$ cat config.mk
export PLATFORM = ihp-sg13g2
export DESIGN_NAME = rc4_stream_xor
export DESIGN_NICKNAME = d
export VERILOG_FILES = /design/src/rtl/rc4_pkg.sv /design/src/rtl/rc4_ks_fifo.sv /design/src/rtl/rc4_stream_xor.sv
export SDC_FILE = /design/constraint.sdc
export NUM_CORES = 1
export LEC_CHECK = 0
export BUFFER_PORTS_ARGS = -buffer_cell sg13g2_buf_2
export CORE_UTILIZATION = 63
export CTS_BUF_LIST = sg13g2_buf_4 sg13g2_buf_8 sg13g2_buf_16
export CTS_CLUSTER_SIZE = 6
export DETAILED_ROUTE_END_ITERATION = 6
export PLACE_DENSITY = 0.87
export SYNTH_ARGS = -nofsm -noshare
export SYNTH_HDL_FRONTEND = slang
export SYNTH_SLANG_ARGS = --single-unit
$ cat constraint.sdc
create_clock -name clk -period 5.1 [get_ports clk]
set_clock_uncertainty 0.2 [all_clocks]
set_input_delay 1.275 -clock clk [delete_from_list [all_inputs] [get_ports clk]]
set_output_delay 1.275 -clock clk [all_outputs]
set_load 0.02 [all_outputs]
$ cat src/rtl/rc4_pkg.sv
// rc4_pkg: shared byte width, FSM state encodings and FIFO pointer-width helper
package rc4_pkg;
  localparam int BYTE_W = 8;
  typedef logic [1:0] state_t;
  localparam state_t IDLE = 2'd0;
  localparam state_t RUN = 2'd1;
  localparam state_t FLUSH = 2'd2;
  function automatic int ptr_w(input int depth);
    return $clog2(depth);
  endfunction
endpackage

$ cat src/rtl/rc4_ks_fifo.sv
// rc4_ks_fifo: single-clock first-word-fall-through keystream byte FIFO (push/din in, pop/dout head out, full/empty flags)
module rc4_ks_fifo
  import rc4_pkg::*;
#(
  parameter int DEPTH = 8
) (
  input  logic              clk,
  input  logic              rst_n,
  input  logic              push,
  input  logic              pop,
  input  logic [BYTE_W-1:0] din,
  output logic [BYTE_W-1:0] dout,
  output logic              full,
  output logic              empty
);
  localparam int AW = ptr_w(DEPTH);
  logic [AW:0] wr, rd;
  logic [BYTE_W-1:0] mem [DEPTH];
  assign dout = mem[rd[AW-1:0]];
  assign empty = wr == rd;
  assign full = (wr[AW] != rd[AW]) && (wr[AW-1:0] == rd[AW-1:0]);
  always_ff @(posedge clk)
    if (push) mem[wr[AW-1:0]] <= din;
  always_ff @(posedge clk)
    if (!rst_n) begin
      wr <= '0;
      rd <= '0;
    end else begin
      if (push) wr <= wr + (AW+1)'(1);
      if (pop) rd <= rd + (AW+1)'(1);
    end
endmodule

$ cat src/rtl/rc4_stream_xor.sv
// rc4_stream_xor: buffers RC4 keystream and XORs it byte-for-byte with a data stream (start/msg_len, ks_*, in_*, out_*, busy/done/ks_overflow/byte_count)
module rc4_stream_xor
  import rc4_pkg::*;
#(
  parameter int DEPTH = 8,
  parameter int LEN_W = 16
) (
  input  logic              clk,
  input  logic              rst_n,
  input  logic              start,
  input  logic [LEN_W-1:0]  msg_len,
  input  logic              ks_valid,
  input  logic [BYTE_W-1:0] ks_byte,
  output logic              ks_ready,
  input  logic              in_valid,
  input  logic [BYTE_W-1:0] in_byte,
  output logic              in_ready,
  output logic              out_valid,
  output logic [BYTE_W-1:0] out_byte,
  input  logic              out_ready,
  output logic              busy,
  output logic              done,
  output logic              ks_overflow,
  output logic [LEN_W-1:0]  byte_count
);
  state_t state;
  logic [LEN_W-1:0] len;
  logic [BYTE_W-1:0] head;
  logic full, empty, push, pop, xfer, go, out_hs;
  assign busy = state != IDLE;
  assign ks_ready = !full;
  assign in_ready = state == RUN && !empty && (!out_valid || out_ready);
  assign xfer = in_valid && in_ready;
  assign pop = xfer;
  // a full FIFO still accepts a byte when the head leaves in the same cycle
  assign push = ks_valid && (!full || pop);
  assign go = start && state == IDLE;
  assign out_hs = out_valid && out_ready;
  rc4_ks_fifo #(.DEPTH(DEPTH)) u_fifo (
    .clk(clk),
    .rst_n(rst_n),
    .push(push),
    .pop(pop),
    .din(ks_byte),
    .dout(head),
    .full(full),
    .empty(empty)
  );
  always_ff @(posedge clk)
    if (!rst_n) begin
      state <= IDLE;
      len <= '0;
      out_valid <= 1'b0;
      out_byte <= '0;
      done <= 1'b0;
      ks_overflow <= 1'b0;
      byte_count <= '0;
    end else begin
      done <= (go && msg_len == '0) || (state == FLUSH && out_hs);
      ks_overflow <= (ks_valid && full && !pop) || (ks_overflow && !go);
      out_valid <= xfer || (out_valid && !out_ready);
      if (xfer) begin
        out_byte <= in_byte ^ head;
        byte_count <= byte_count + LEN_W'(1);
      end
      if (go) begin
        byte_count <= '0;
        len <= msg_len;
        state <= msg_len == '0 ? IDLE : RUN;
      end else if (xfer && byte_count == len - LEN_W'(1)) state <= FLUSH;
      else if (state == FLUSH && out_hs) state <= IDLE;
    end
endmodule

$ cat ihp-sg13g2_excerpts/config.mk
# From ihp-sg13g2/config.mk (excerpt)
# A value set with ?= is a default, which the design's own settings replace.
export DONT_USE_CELLS += \
sg13g2_lgcp_1 \
sg13g2_sighold \
sg13g2_slgcp_1 \
sg13g2_dfrbp_2
export IO_PLACER_V ?= Metal2
export IO_PLACER_H ?= Metal3
export MIN_ROUTING_LAYER    ?= Metal2
export MAX_ROUTING_LAYER    ?= Metal5
$ cat ihp-sg13g2_excerpts/tech.lef
# From ihp-sg13g2/lef/sg13g2_tech.lef (excerpt)
LAYER Metal2
  TYPE ROUTING ;
  DIRECTION VERTICAL ;
  PITCH 0.48 ;
  WIDTH 0.20 ;
END Metal2
LAYER Metal3
  TYPE ROUTING ;
  DIRECTION HORIZONTAL ;
  PITCH 0.42 ;
  WIDTH 0.20 ;
END Metal3
LAYER Metal4
  TYPE ROUTING ;
  DIRECTION VERTICAL ;
  PITCH 0.48 ;
  WIDTH 0.20 ;
END Metal4
LAYER Metal5
  TYPE ROUTING ;
  DIRECTION HORIZONTAL ;
  PITCH 0.42 ;
  WIDTH 0.20 ;
END Metal5
# From ihp-sg13g2/lef/sg13g2_stdcell.lef (excerpt)
SITE CoreSite
  CLASS CORE ;
  SIZE 0.48 BY 3.78 ;
END CoreSite
$ cat ihp-sg13g2_excerpts/setRC.tcl
# From ihp-sg13g2/setRC.tcl (excerpt)
# kohm/um and pF/um, for estimates until the routed wires are extracted.
set_layer_rc -layer Metal2 -resistance 2.53519E-03 -capacitance 1.69121E-04
set_layer_rc -layer Metal3 -resistance 1.54329E-03 -capacitance 1.82832E-04
set_layer_rc -layer Metal4 -resistance 6.31424E-04 -capacitance 1.66454E-04
set_layer_rc -layer Metal5 -resistance 6.84051E-04 -capacitance 8.57431E-05
set_wire_rc -signal -resistance 2.07259E-03 -capacitance 1.73072E-04
set_wire_rc -clock -resistance 2.48603E-03 -capacitance 1.44812E-04
$ cat ihp-sg13g2_excerpts/cells.lib
/* An excerpt, not the whole library; the values are those that the flow read. Cells: for some kinds
   of gate, the type with the most instances after synthesis (run 1). Some cells of the worst setup
   path after synthesis (run 1) are included. Some of that path's arcs have their delay table, in
   full. Further tables are examples, with their first few index points only. Everything else is
   left out. */
/* ihp-sg13g2/lib/sg13g2_stdcell_typ_1p20V_25C.lib */
library (sg13g2_stdcell_typ_1p20V_25C) {
  delay_model : table_lookup;
  capacitive_load_unit (1,pf);
  leakage_power_unit : "1pW";
  time_unit : "1ns";
  voltage_unit : "1V";
  nom_temperature : 25;
  nom_voltage : 1.2;
  operating_conditions (sg13g2_stdcell_typ_1p20V_25C) {
    process : 1;
    temperature : 25;
    voltage : 1.2;
  }
  lu_table_template (TIMING_DELAY_7x7ds1) {
    variable_1 : input_net_transition;
    variable_2 : total_output_net_capacitance;
  }
  power_lut_template (passive_POWER_7x1ds1) {
    variable_1 : input_transition_time;
  }
  cell (sg13g2_dfrbpq_1) {
    area : 48.9888;
    cell_leakage_power : 510.516;
    pin (Q) {
      direction : "output";
      function : "IQ";
      max_capacitance : 0.3;
    }
    pin (CLK) {
      direction : "input";
      capacitance : 0.00276968;
      internal_power () {
        rise_power (passive_POWER_7x1ds1) {
          index_1 ("0.0186, 0.0966, 0.174");
          values ( \
            "0.0110468, 0.0106605, 0.0106869" \
          );
        }
      }
    }
    pin (D) {
      direction : "input";
      capacitance : 0.00141962;
    }
    pin (RESET_B) {
      direction : "input";
      capacitance : 0.00508666;
    }
    ff (IQ,IQN) {
      clear : "RESET_B'";
      clocked_on : "CLK";
      next_state : "D";
    }
  }
  cell (sg13g2_mux2_1) {
    area : 18.144;
    cell_leakage_power : 246.339;
    pin (X) {
      direction : "output";
      function : "(!S*A0)+(S*A1)";
      max_capacitance : 0.3;
    }
    pin (A0) {
      direction : "input";
      capacitance : 0.00278055;
    }
    pin (A1) {
      direction : "input";
      capacitance : 0.00288461;
    }
    pin (S) {
      direction : "input";
      capacitance : 0.00505031;
    }
  }
  cell (sg13g2_nand3_1) {
    area : 9.072;
    pin (Y) {
      direction : "output";
      function : "!(A*B*C)";
      max_capacitance : 0.3;
      timing () {
        related_pin : "C";
        timing_sense : negative_unate;
        timing_type : combinational;
        cell_fall (TIMING_DELAY_7x7ds1) {
          index_1 ("0.0186, 0.0966, 0.174, 0.3294, 0.6408, 1.263, 2.5074");
          index_2 ("0.001, 0.0234, 0.039, 0.0648, 0.108, 0.18, 0.3");
          values ( \
            "0.0571511, 0.192513, 0.285443, 0.439264, 0.696317, 1.12471, 1.839", \
            "0.0828929, 0.223763, 0.317191, 0.471129, 0.728545, 1.15743, 1.87152", \
            "0.099889, 0.250183, 0.344842, 0.499122, 0.756678, 1.18554, 1.8998", \
            "0.123249, 0.295429, 0.395541, 0.55316, 0.811579, 1.24064, 1.95658", \
            "0.153729, 0.37037, 0.482429, 0.65214, 0.919915, 1.35218, 2.06685", \
            "0.191117, 0.4857, 0.621321, 0.817591, 1.11162, 1.56554, 2.29138", \
            "0.248953, 0.650458, 0.832689, 1.07665, 1.42319, 1.93123, 2.70611" \
          );
        }
      }
    }
    pin (A) {
      direction : "input";
      capacitance : 0.00287977;
    }
    pin (B) {
      direction : "input";
      capacitance : 0.00300949;
    }
    pin (C) {
      direction : "input";
      capacitance : 0.00297917;
    }
  }
  cell (sg13g2_nor2_1) {
    area : 7.2576;
    cell_leakage_power : 82.9235;
    pin (Y) {
      direction : "output";
      function : "!(A+B)";
      max_capacitance : 0.3;
      timing () {
        related_pin : "B";
        timing_sense : negative_unate;
        timing_type : combinational;
        cell_rise (TIMING_DELAY_7x7ds1) {
          index_1 ("0.0186, 0.0966, 0.174, 0.3294, 0.6408, 1.263, 2.5074");
          index_2 ("0.001, 0.0234, 0.039, 0.0648, 0.108, 0.18, 0.3");
          values ( \
            "0.0354437, 0.167884, 0.257977, 0.406183, 0.654438, 1.06774, 1.75696", \
            "0.0583183, 0.203188, 0.293381, 0.442158, 0.690831, 1.10461, 1.79402", \
            "0.0706742, 0.236449, 0.327929, 0.476635, 0.725244, 1.14, 1.82824", \
            "0.0875366, 0.294866, 0.395804, 0.54924, 0.798443, 1.21217, 1.90141", \
            "0.110238, 0.382659, 0.507416, 0.682432, 0.944948, 1.36212, 2.05097", \
            "0.139966, 0.503209, 0.664244, 0.885028, 1.19355, 1.64636, 2.34522", \
            "0.178398, 0.659607, 0.878351, 1.16965, 1.5666, 2.11326, 2.89652" \
          );
        }
      }
    }
    pin (A) {
      direction : "input";
      capacitance : 0.00304068;
    }
    pin (B) {
      direction : "input";
      capacitance : 0.00291906;
    }
  }
}
# Use of the excerpt's cells after synthesis (run 1)
# cell_type count total_area_um2
set synth_cells_by_type {}
lappend synth_cells_by_type {dfrbpq_1 120 5878.7}
lappend synth_cells_by_type {mux2_1 75 1360.8}
lappend synth_cells_by_type {nor2_1 49 355.6}
lappend synth_cells_by_type {nand3_1 28 254.0}
lappend synth_cells_by_type {{other types (33)} 290 3548.9}
lappend synth_cells_by_type {total 562 11398.0}

# Slew, load and delay along the worst setup path after synthesis (run 1)
# Ideal clock, no wire load.
dict set report synth_launch {
  path_type {input to output}
  port_arrival_ns 1.2750
}
# cell_type arc edges input_slew_ns load_pF cell_delay_ns
set synth_arcs {}
lappend synth_arcs {nand2b_2 {A_N to Y} {rise to rise} 0.0000 0.0092 0.0707}
lappend synth_arcs {nand3_1 {C to Y} {rise to fall} 0.0430 0.0028 0.0765}
lappend synth_arcs {nor2_1 {B to Y} {fall to rise} 0.0540 0.0200 0.1629}
dict set report synth_path_end {
  arrival_time_ns 1.5851
  required_time_ns 3.6250
  setup_slack_ns 2.0399
}

==> results of run 1 <==
==> sequential cells by signal, summed over array words and instances, names as in the netlist, named ones only <==
name         count
len             16
out_byte         8
u_fifo.mem      64
byte_count      16
ks_overflow      1
u_fifo.wr        4
out_valid        1
u_fifo.rd        4
done             1
state            2
==> worst paths after layout <==
path         cells past startpoint  slack (ps)               end         from
max                              5        1930          in_ready    out_ready
min                              2         110       out_byte[4]  out_byte[4]
max reg2reg                      6        2700  u_fifo.mem[4][0]    out_valid
min reg2reg                      2         110       out_byte[4]  out_byte[4]
==> routing by layer <==
metal,vias up,track usage
Metal2,2171,0.279
Metal5,-,0
Metal3,175,0.138
Metal1,2355,-
Metal4,0,0.00207
==> through the flow <==
step	power [µW]	instance area (µm²)	hold slack [ps]	setup slack, ps	instances
3_3_place_gp	1660	12400	92.5	1740	714
5_1_grt	2790	13700	118	1880	771
4_1_cts	2710	13700	113	1930	771
2_1_floorplan	1630	12300	87.5	2040	681
3_5_place_dp	1680	12400	102	1700	714
6_report	2710	13700	108	1930	771
==> worst max-delay path: stages <==
cell and delay (ps):
buf_2 60, nand2b_2 90, nand3_1 90, nor2_1 70
buf_2 110
==> cells in the mapped netlist (all sizes together) <==
library cell	n
dfrbpq	120
mux2	75
buf	56
nor2	50
a21oi	35
nand3	28
nand2	26
xnor2	25
xor2	22
mux4	16
inv	15
nor4	15
nand4	11
nor3	10
nand2b	8
o21ai	6
a21o	5
and3	5
nand3b	5
nor2b	5
or2	5
and2	4
or3	4
a221oi	3
and4	3
a22oi	2
or4	2
tiehi	1
==> final cells by class <==
class | count | area [µm²]
Inverter | 15 | 81.6
Multi-Input combinational cell | 370 | 4830
Timing Repair Buffer | 89 | 767
Fill cell | 682 | 4040
Sequential cell | 120 | 5880
Clock buffer | 49 | 1200
Clock inverter | 8 | 43.5
Tie cell | 120 | 871
==> power by group <==
group	switching [µW]	total [µW]	internal (µW)
registers	45.9	1450	1410
logic	98.3	219	121
clock network	326	1040	713
==> logic make-up after synthesis <==
group | Yosys count | share of synthesized area
buf+inv | 71 | 0.0597
simple gates | 181 | 0.147
compound gates | 51 | 0.0444
xor+xnor | 47 | 0.0599
other cells | 1 | 0.000637
flops | 120 | 0.516
mux | 91 | 0.173
==> out/summary.txt, run 1 <==
Worst Path Max Fanout: 3
Fmax: 0.315 GHz
Initial DRT Pass Iterations: 5
Startpoint types: primary input
Metal2 wire length: 11,800 µm
Setup crit end kind: output port
Fin Setup TNS: 0 ps
Core box area: 17,700 µm²
CTS tree: built
CTS Buffer Depth: 3
Dpl hpwl: 15,100 µm
# diodes: 0
Commonest non-fill, non-tap cells in the layout: dfrbpq_1 (120), tiehi (120), mux2_1 (75)
CTS Buf Count: 49
Vias/cell: 6.10
Clock root buffer: buf_4
Power Dens Cells: 198 nW/µm²
Post-synthesis sequential area ratio: 0.516
Initial antenna violation count: 0
Mapped cell area: 11,400 µm²
Max-slew headroom: 0.642
Mapped Cells: 562
Die Area: 28,700 µm²
Final-report hold violation count: 0
WL Metal3: 8210 µm
Critical Path RT: 3620 ps
Largest net degree at the start of global routing: 17
Top sig layer: Metal4
# clock sinks: 120
Post-route ant nets: 0
Worst IR Drop VDD: 5.53 mV
Post-synth top area share: 0.516
Crit Path Category: in2out
Tightest Pin Transition: 899 ps
GRT Total Usage: 0.101
Cell accounting for the most synthesized area: dfrbpq_1
Violated checks: fanout limit
Final setup fails: 0
Hold WC Path Type: reg2reg
Number of synthesized register bits: 120
# Max-Cap Violations: 0
Post-CTS Setup Bufs: 0
Static leakage: 0.352 µW
Critical path arrival: 1700 ps
Hold-fix buffers, CTS: 0
Via count: 4,701
Height of the die: 170 µm
Remaining Overflow, GRT: 0
Remaining DRCs: 0
Yosys warning total: 1
Gp weighted congestion: 0.487
Post-CTS resize count: 0
Fin crit period: 3170 ps
Reg clk slew, reported paths: 40 ps
H-tree levels: 5
Unique masters post-synth: 37
Port Buf Inserts: 67
Final nets: 803
Max-fanout violation count: 1
Skew-Pair Late Insertion Delay: 560 ps
Routed WL: 21,100 µm
FP Rows: 35
Boundary Pins: 68
Fraction of layout cells with a size suffix above 1: 0.160
Area Overhead vs Synth: 20.0%
Initial cell density of the core: 0.643
First-pass GRT wire length: 32,700 µm
Chip width: 170 µm
TAP cells: 0
Synthesized area per cell: 20.3 µm²
1st-iter DRT viols: 338
RSZ-0062 raised after global routing: no
Vias in the first global route: 4,730
Status: finished, violations left
Post-route clock period utilization: 0.622
Synth top area cells: dfrbpq_1 (52%), mux2_1 (12%), mux4_1 (5.3%)
Routed WL per cell: 27.3 µm
Post-Route Utilization: 0.772
Final Max Slew Viols: 0
Metal4 WL: 1020 µm
(Power assumes the default switching activity.)
==> inputs of run 2 (changes only) <==
--- a/config.mk
+++ b/config.mk
@@ -6,11 +6,11 @@
 export NUM_CORES = 1
 export LEC_CHECK = 0
 export BUFFER_PORTS_ARGS = -buffer_cell sg13g2_buf_2
-export CORE_UTILIZATION = 63
+export CORE_UTILIZATION = 59
 export CTS_BUF_LIST = sg13g2_buf_4 sg13g2_buf_8 sg13g2_buf_16
 export CTS_CLUSTER_SIZE = 6
 export DETAILED_ROUTE_END_ITERATION = 6
-export PLACE_DENSITY = 0.87
+export PLACE_DENSITY = 0.82
 export SYNTH_ARGS = -nofsm -noshare
 export SYNTH_HDL_FRONTEND = slang
 export SYNTH_SLANG_ARGS = --single-unit
==> constraint.sdc (replaced) <==
create_clock -name clk -period 3.2 [get_ports clk]
set_clock_uncertainty 0.2 [all_clocks]
set_input_delay 0.8 -clock clk [delete_from_list [all_inputs] [get_ports clk]]
set_output_delay 0.8 -clock clk [all_outputs]
set_load 0.02 [all_outputs]
==> run 2 against run 1 <==
  * The flow still finishes with violations (fanout limit)
  * Global-route usage shrank 0.69 points
  * Utilization shrank 2.9 points
  * Critical path type is now reg2out
  * Cell count grew 0.91%
  * Critical endpoint unchanged
  * Critical path depth shrank 1
  * Largest cell class unchanged
  * Sequential share of layout area shrank 1.1 points
  * Wire length shrank 3.1%
  * Sequential cell count is the same
==> out/summary.txt, run 2 (synthesis gave the netlist of run 1 again) <==
Reg-to-reg startpoint: u_fifo.wr[1] (was out_valid)
Hold WC Path Type: reg2reg (unchanged)
# Max-Cap Violations: 0 (unchanged)
Post-CTS resize count: 0 (unchanged)
Area Overhead vs Synth: 23.1% (was 20.0%)
Chip width: 174 µm (was 170 µm)
Clock root buffer: buf_8 (was buf_4)
FP Rows: 36 (was 35)
Status: finished, violations left (unchanged)
Commonest non-fill, non-tap cells in the layout: dfrbpq_1 (120), tiehi (120), mux2_1 (75) (unchanged)
Worst IR Drop VDD: 3.74 mV (was 5.53 mV)
Critical path arrival: 1380 ps (was 1700 ps)
CTS tree: built (unchanged)
Routed WL: 20,400 µm (was 21,100 µm)
Port Buf Inserts: 67 (unchanged)
Remaining DRCs: 0 (unchanged)
1st-iter DRT viols: 285 (was 338)
CTS Buf Count: 49 (unchanged)
Worst Path Max Fanout: 8 (was 3)
Violated checks: fanout limit (unchanged)
RSZ-0062 raised after global routing: no (unchanged)
H-tree levels: 5 (unchanged)
Worst path bufs/invs: 1 (was 2)
Final nets: 810 (was 803)
Die Area: 30,300 µm² (was 28,700 µm²)
Crit Path Category: reg2out (was in2out)
Final Max Slew Viols: 0 (unchanged)
Dpl hpwl: 14,900 µm (was 15,100 µm)
Family with the most delay on the worst path: simple AND/OR/NAND/NOR gates (unchanged)
Start point of the worst hold path: out_byte[5] (was out_byte[4])
Finished Layout Cells: 778 (was 771)
# clock sinks: 120 (unchanged)
Startpoint types: flop (was primary input)
Crit-path max cell delay: 330 ps (was 110 ps)
TAP cells: 0 (unchanged)
Final-report hold violation count: 0 (unchanged)
Gp weighted congestion: 0.541 (was 0.487)
Post-route clock period utilization: 0.742
Largest net degree at the start of global routing: 17 (unchanged)
Core box area: 18,900 µm² (was 17,700 µm²)
Tightest Pin Transition: 453 ps (was 899 ps)
Fraction of layout cells with a size suffix above 1: 0.159 (was 0.160)
Design area: 14,000 µm² (was 13,700 µm²)
Cells along the critical path: xor2_1, nor4_2, nor2_1, buf_2 (was buf_2, nand2b_2, nand3_1, nor2_1, buf_2)
Static leakage: 0.413 µW (was 0.352 µW)
Vias/cell: 5.89 (was 6.10)
Initial antenna violation count: 0 (unchanged)
Max-fanout violation count: 1 (unchanged)
Vias in the first global route: 4,818 (was 4,730)
# diodes: 0 (unchanged)
Via count: 4,584 (was 4,701)
Placed Cells: 721 (was 714)
Total power: 4740 µW (was 2710 µW)
CTS Buffer Depth: 3 (unchanged)
Post-route ant nets: 0 (unchanged)
Boundary Pins: 68 (unchanged)
Area post-placement: 12,500 µm² (was 12,400 µm²)
Reg clk slew, reported paths: 20 ps (was 40 ps)
Power Dens Cells: 338 nW/µm² (was 198 nW/µm²)
Initial cell density of the core: 0.604 (was 0.643)
Height of the die: 174 µm (was 170 µm)
Remaining Overflow, GRT: 0 (unchanged)
Post-CTS Setup Bufs: 0 (unchanged)
CP Launch Point: u_fifo.wr[1] (was out_ready)
Initial DRT Pass Iterations: 4 (was 5)
Critical Path Slowest Stage Cell: nor4_2 (was buf_2)
Routed WL per cell: 26.3 µm (was 27.3 µm)
Skew-Pair Late Insertion Delay: 380 ps (was 560 ps)
Max-slew headroom: 0.819 (was 0.642)
Fin Setup TNS: 0 ps (unchanged)
Fmax: 0.421 GHz
Critical Path RT: 2200 ps (was 3620 ps)
Fillers: 743 (was 682)
Setup crit end kind: output port (unchanged)
GRT Total Usage: 0.0939 (was 0.101)
Final setup fails: 0 (unchanged)
Fin crit period: 2380 ps
First-pass GRT wire length: 32,600 µm (was 32,700 µm)
Max reg flops: 64 (unchanged)
Hold-fix buffers, CTS: 0 (unchanged)
[run 2: cell type report]
type | count | area (µm²) | area share
Clock inverter | 8 | 43.5 | 0.00310
Tie cell | 120 | 871 | 0.0621
Inverter | 15 | 81.6 | 0.00582
Timing Repair Buffer | 96 | 820 | 0.0585
Clock buffer | 49 | 1500 | 0.107
Multi-Input combinational cell | 370 | 4830 | 0.344
Sequential cell | 120 | 5880 | 0.419
[run 2: final timing paths]
path	to	slack, ps	cells after the start
setup / recovery	in_ready	820	4
hold / removal	out_byte[5]	100	2
setup reg to reg	u_fifo.mem[5][6]	1290	7
hold reg to reg	out_byte[5]	100	2
[run 2: metrics by stage]
| stage | utilization | setup slack [ps] | hold slack, ps |
|---|---|---|---|
| 2_1_floorplan | - | 1090 | 87.5 |
| 3_3_place_gp | 0.661 | 763 | 90.5 |
| 3_5_place_dp | 0.661 | 731 | 96.0 |
| 4_1_cts | 0.743 | 837 | 102 |
| 5_1_grt | 0.743 | 690 | 121 |
| 6_report | 0.743 | 825 | 99.5 |
[run 2: worst reg2reg max path: cells and delay by family, from the launching register on]
kind / cells / stage delay, ps
muxes: 1 / 190
AOI/OAI and AO/OA: 1 / 150
DFF: 1 / 280
buffers and inverters: 1 / 190
and+or+nand+nor: 3 / 610
xor gates and xnor gates: 1 / 160
[run 2: power by group]
part	total, µW	internal, µW	switching (µW)
Clock	2070	1490	586
Sequential	2320	2250	74.1
Combinational	347	193	155
[run 2: per-layer routing]
layer   wire length (µm)  vias to the layer above  global-route usage  share of wire
Metal3              8410                      100               0.136           0.41
Metal2             11200                     2122               0.252           0.55
Metal4               777                        0             0.00224          0.038
Metal5                 0                        -                   0              0
Metal1                 -                     2362                   -              -
==> inputs of run 3 (changes only) <==
==> constraint.sdc (replaced) <==
create_clock -name clk -period 2.4 [get_ports clk]
set_clock_uncertainty 0.2 [all_clocks]
set_input_delay 0.6 -clock clk [delete_from_list [all_inputs] [get_ports clk]]
set_output_delay 0.6 -clock clk [all_outputs]
set_load 0.02 [all_outputs]
==> run 3 against run 2 <==
  * Hold slack improved by 3.7 ps
  * Largest power group unchanged
  * Cell area increased by 0.17%
  * Highest routed layer unchanged
  * Sequential share of layout area fell by 0.070 points
  * Count of clock-buffer cells in the layout stayed put
  * The run still ends with fanout limit unresolved
  * Non-clock buffer count up 2
  * Die area is the same
==> out/summary.txt, run 3 (synthesis gave the netlist of run 1 again) <==
Routed WL per cell: 27.2 µm (was 26.3 µm)
Clk network pwr share: 0.437 (about the same)
Tightest Pin Transition: 417 ps (was 453 ps)
Via count: 4,634 (was 4,584)
Worst Path Max Fanout: 8 (unchanged)
Initial antenna violation count: 0 (unchanged)
GRT Total Usage: 0.0960 (was 0.0939)
Final-report hold violation count: 0 (unchanged)
Commonest non-fill, non-tap cells in the layout: dfrbpq_1 (120), tiehi (120), mux2_1 (75) (unchanged)
H-tree levels: 5 (unchanged)
Final Max Slew Viols: 0 (unchanged)
Critical path arrival: 1380 ps (about the same)
Boundary Pins: 68 (unchanged)
Startpoint types: flop (unchanged)
Initial cell density of the core: 0.604 (unchanged)
Post-route ant nets: 0 (unchanged)
Status: finished, violations left (unchanged)
Vias in the first global route: 4,728 (was 4,818)
Fmax: 0.460 GHz
Setup crit end kind: output port (unchanged)
Worst IR Drop VDD: 4.03 mV (was 3.74 mV)
Crit Path Category: reg2out (unchanged)
Post-CTS Setup Bufs: 0 (unchanged)
Final setup margin: 225 ps (was 825 ps)
Fin crit period: 2180 ps
Remaining Overflow, GRT: 0 (unchanged)
Hold-fix buffers, CTS: 0 (unchanged)
FP Rows: 36 (unchanged)
Remaining DRCs: 0 (unchanged)
Metal4 WL: 787 µm (was 777 µm)
Core box area: 18,900 µm² (unchanged)
Reg clk slew, reported paths: 20 ps (about the same)
Chip width: 174 µm (unchanged)
# diodes: 0 (unchanged)
Static leakage: 0.408 µW (was 0.413 µW)
DP Worst Slack: 152 ps (was 731 ps)
Max reg flops: 64 (unchanged)
Dpl hpwl: 15,300 µm (was 14,900 µm)
Violated checks: fanout limit (unchanged)
RSZ-0062 raised after global routing: no (unchanged)
Routed WL: 21,200 µm (was 20,400 µm)
R2R Setup Slk: 380 ps (was 1290 ps)
CP Launch Point: u_fifo.wr[1] (unchanged)
Final setup fails: 0 (unchanged)
Initial DRT Pass Iterations: 4 (unchanged)
Die Area: 30,300 µm² (unchanged)
Sw Share: 0.172 (about the same)
Finished Layout Cells: 780 (was 778)
1st-iter DRT viols: 273 (was 285)
First-pass GRT wire length: 33,000 µm (was 32,600 µm)
Critical Path RT: 1600 ps (was 2200 ps)
Hold slack final: 103 ps (was 99.5 ps)
Top sig layer: Metal4 (unchanged)
CTS Buf Count: 49 (unchanged)
Power Dens Cells: 450 nW/µm² (was 338 nW/µm²)
Reg-to-reg startpoint: u_fifo.wr[1] (unchanged)
CTS tree: built (unchanged)
Largest net degree at the start of global routing: 17 (unchanged)
FF-to-FF path depth: 7 (unchanged)
CTS Buffer Depth: 3 (unchanged)
Flop pwr share: 0.489 (was 0.490)
TAP cells: 0 (unchanged)
Fraction of layout cells with a size suffix above 1: 0.165 (was 0.159)
Int Pwr: 5240 µW (was 3930 µW)
Max-slew headroom: 0.834 (was 0.819)
Hold WC Path Type: reg2reg (unchanged)
Area Overhead vs Synth: 23.3% (was 23.1%)
# Max-Cap Violations: 0 (unchanged)
Metal2 wire length: 12,000 µm (was 11,200 µm)
NetSw: 1090 µW (was 815 µW)
Height of the die: 174 µm (unchanged)
Setup crit end: ks_ready (was in_ready)
Reg-to-reg endpoint: u_fifo.mem[1][2] (was u_fifo.mem[5][6])
Gp weighted congestion: 0.548 (was 0.541)
# clock sinks: 120 (unchanged)
Fin Setup TNS: 0 ps (unchanged)
Placed Cells: 723 (was 721)
Post-route clock period utilization: 0.906
WL Metal3: 8420 µm (was 8410 µm)
Post-CTS resize count: 0 (unchanged)
Logic pwr share: 0.074 (was 0.073)
Max-fanout violation count: 1 (unchanged)
Final nets: 812 (was 810)
Vias/cell: 5.94 (was 5.89)
Port Buf Inserts: 67 (unchanged)
Skew-Pair Late Insertion Delay: 360 ps (was 380 ps)
Clock root buffer: buf_8 (unchanged)
-- run 3: cell types whose count changed in the layout (fill, tap and decap cells not counted) --
cell | previous run | this run
buf_2 | 68 | 73
buf_1 | 28 | 25
-- run 3: worst max-delay path, cell delays in order, from the launching register on --
cell	delay (ps)
dfrbpq_1	270
xor2_1	140
nor4_1	370
inv_1	110
buf_2	120
-- run 3: worst min path at each step --
stage          slack [ps]  cells past startpoint               end              from
6_report              100                      2       out_byte[3]       out_byte[3]
5_1_grt               120                      1  u_fifo.mem[2][0]  u_fifo.mem[2][0]
4_1_cts               110                      2       out_byte[3]       out_byte[3]
3_5_place_dp          100                      2       out_byte[3]       out_byte[3]
3_3_place_gp           90                      2       out_byte[5]       out_byte[5]
2_1_floorplan          90                      2           len[15]           len[15]
-- run 3: final cells by class --
cell class / instances / area, µm²
Clock buffer: 49 / 1500
Clock inverter: 8 / 43.5
Fill cell: 767 / 4820
Inverter: 15 / 81.6
Multi-Input combinational cell: 370 / 4830
Sequential cell: 120 / 5880
Tie cell: 120 / 871
Timing Repair Buffer: 98 / 844
-- run 3: stage by stage --
step	cell area [µm²]	power (µW)	util
floorplan	12300	3450	-
global placement	12500	3540	0.663
detailed placement	12500	3570	0.663
CTS	14100	6330	0.745
global route	14100	6510	0.745
finish	14100	6320	0.745
-- run 3: layer usage --
metal / up-vias / track usage
Metal3: 117 / 0.131
Metal2: 2134 / 0.264
Metal4: 0 / 0.00552
Metal1: 2383 / -
Metal5: - / 0
-- run 3: power groups by stage --
stage | clock network, µW | registers, µW | logic, µW
2_1_floorplan | 0 | 3070 | 384
3_3_place_gp | 0 | 3100 | 439
3_5_place_dp | 0 | 3110 | 455
4_1_cts | 2780 | 3090 | 465
5_1_grt | 2890 | 3110 | 511
6_report | 2760 | 3090 | 471
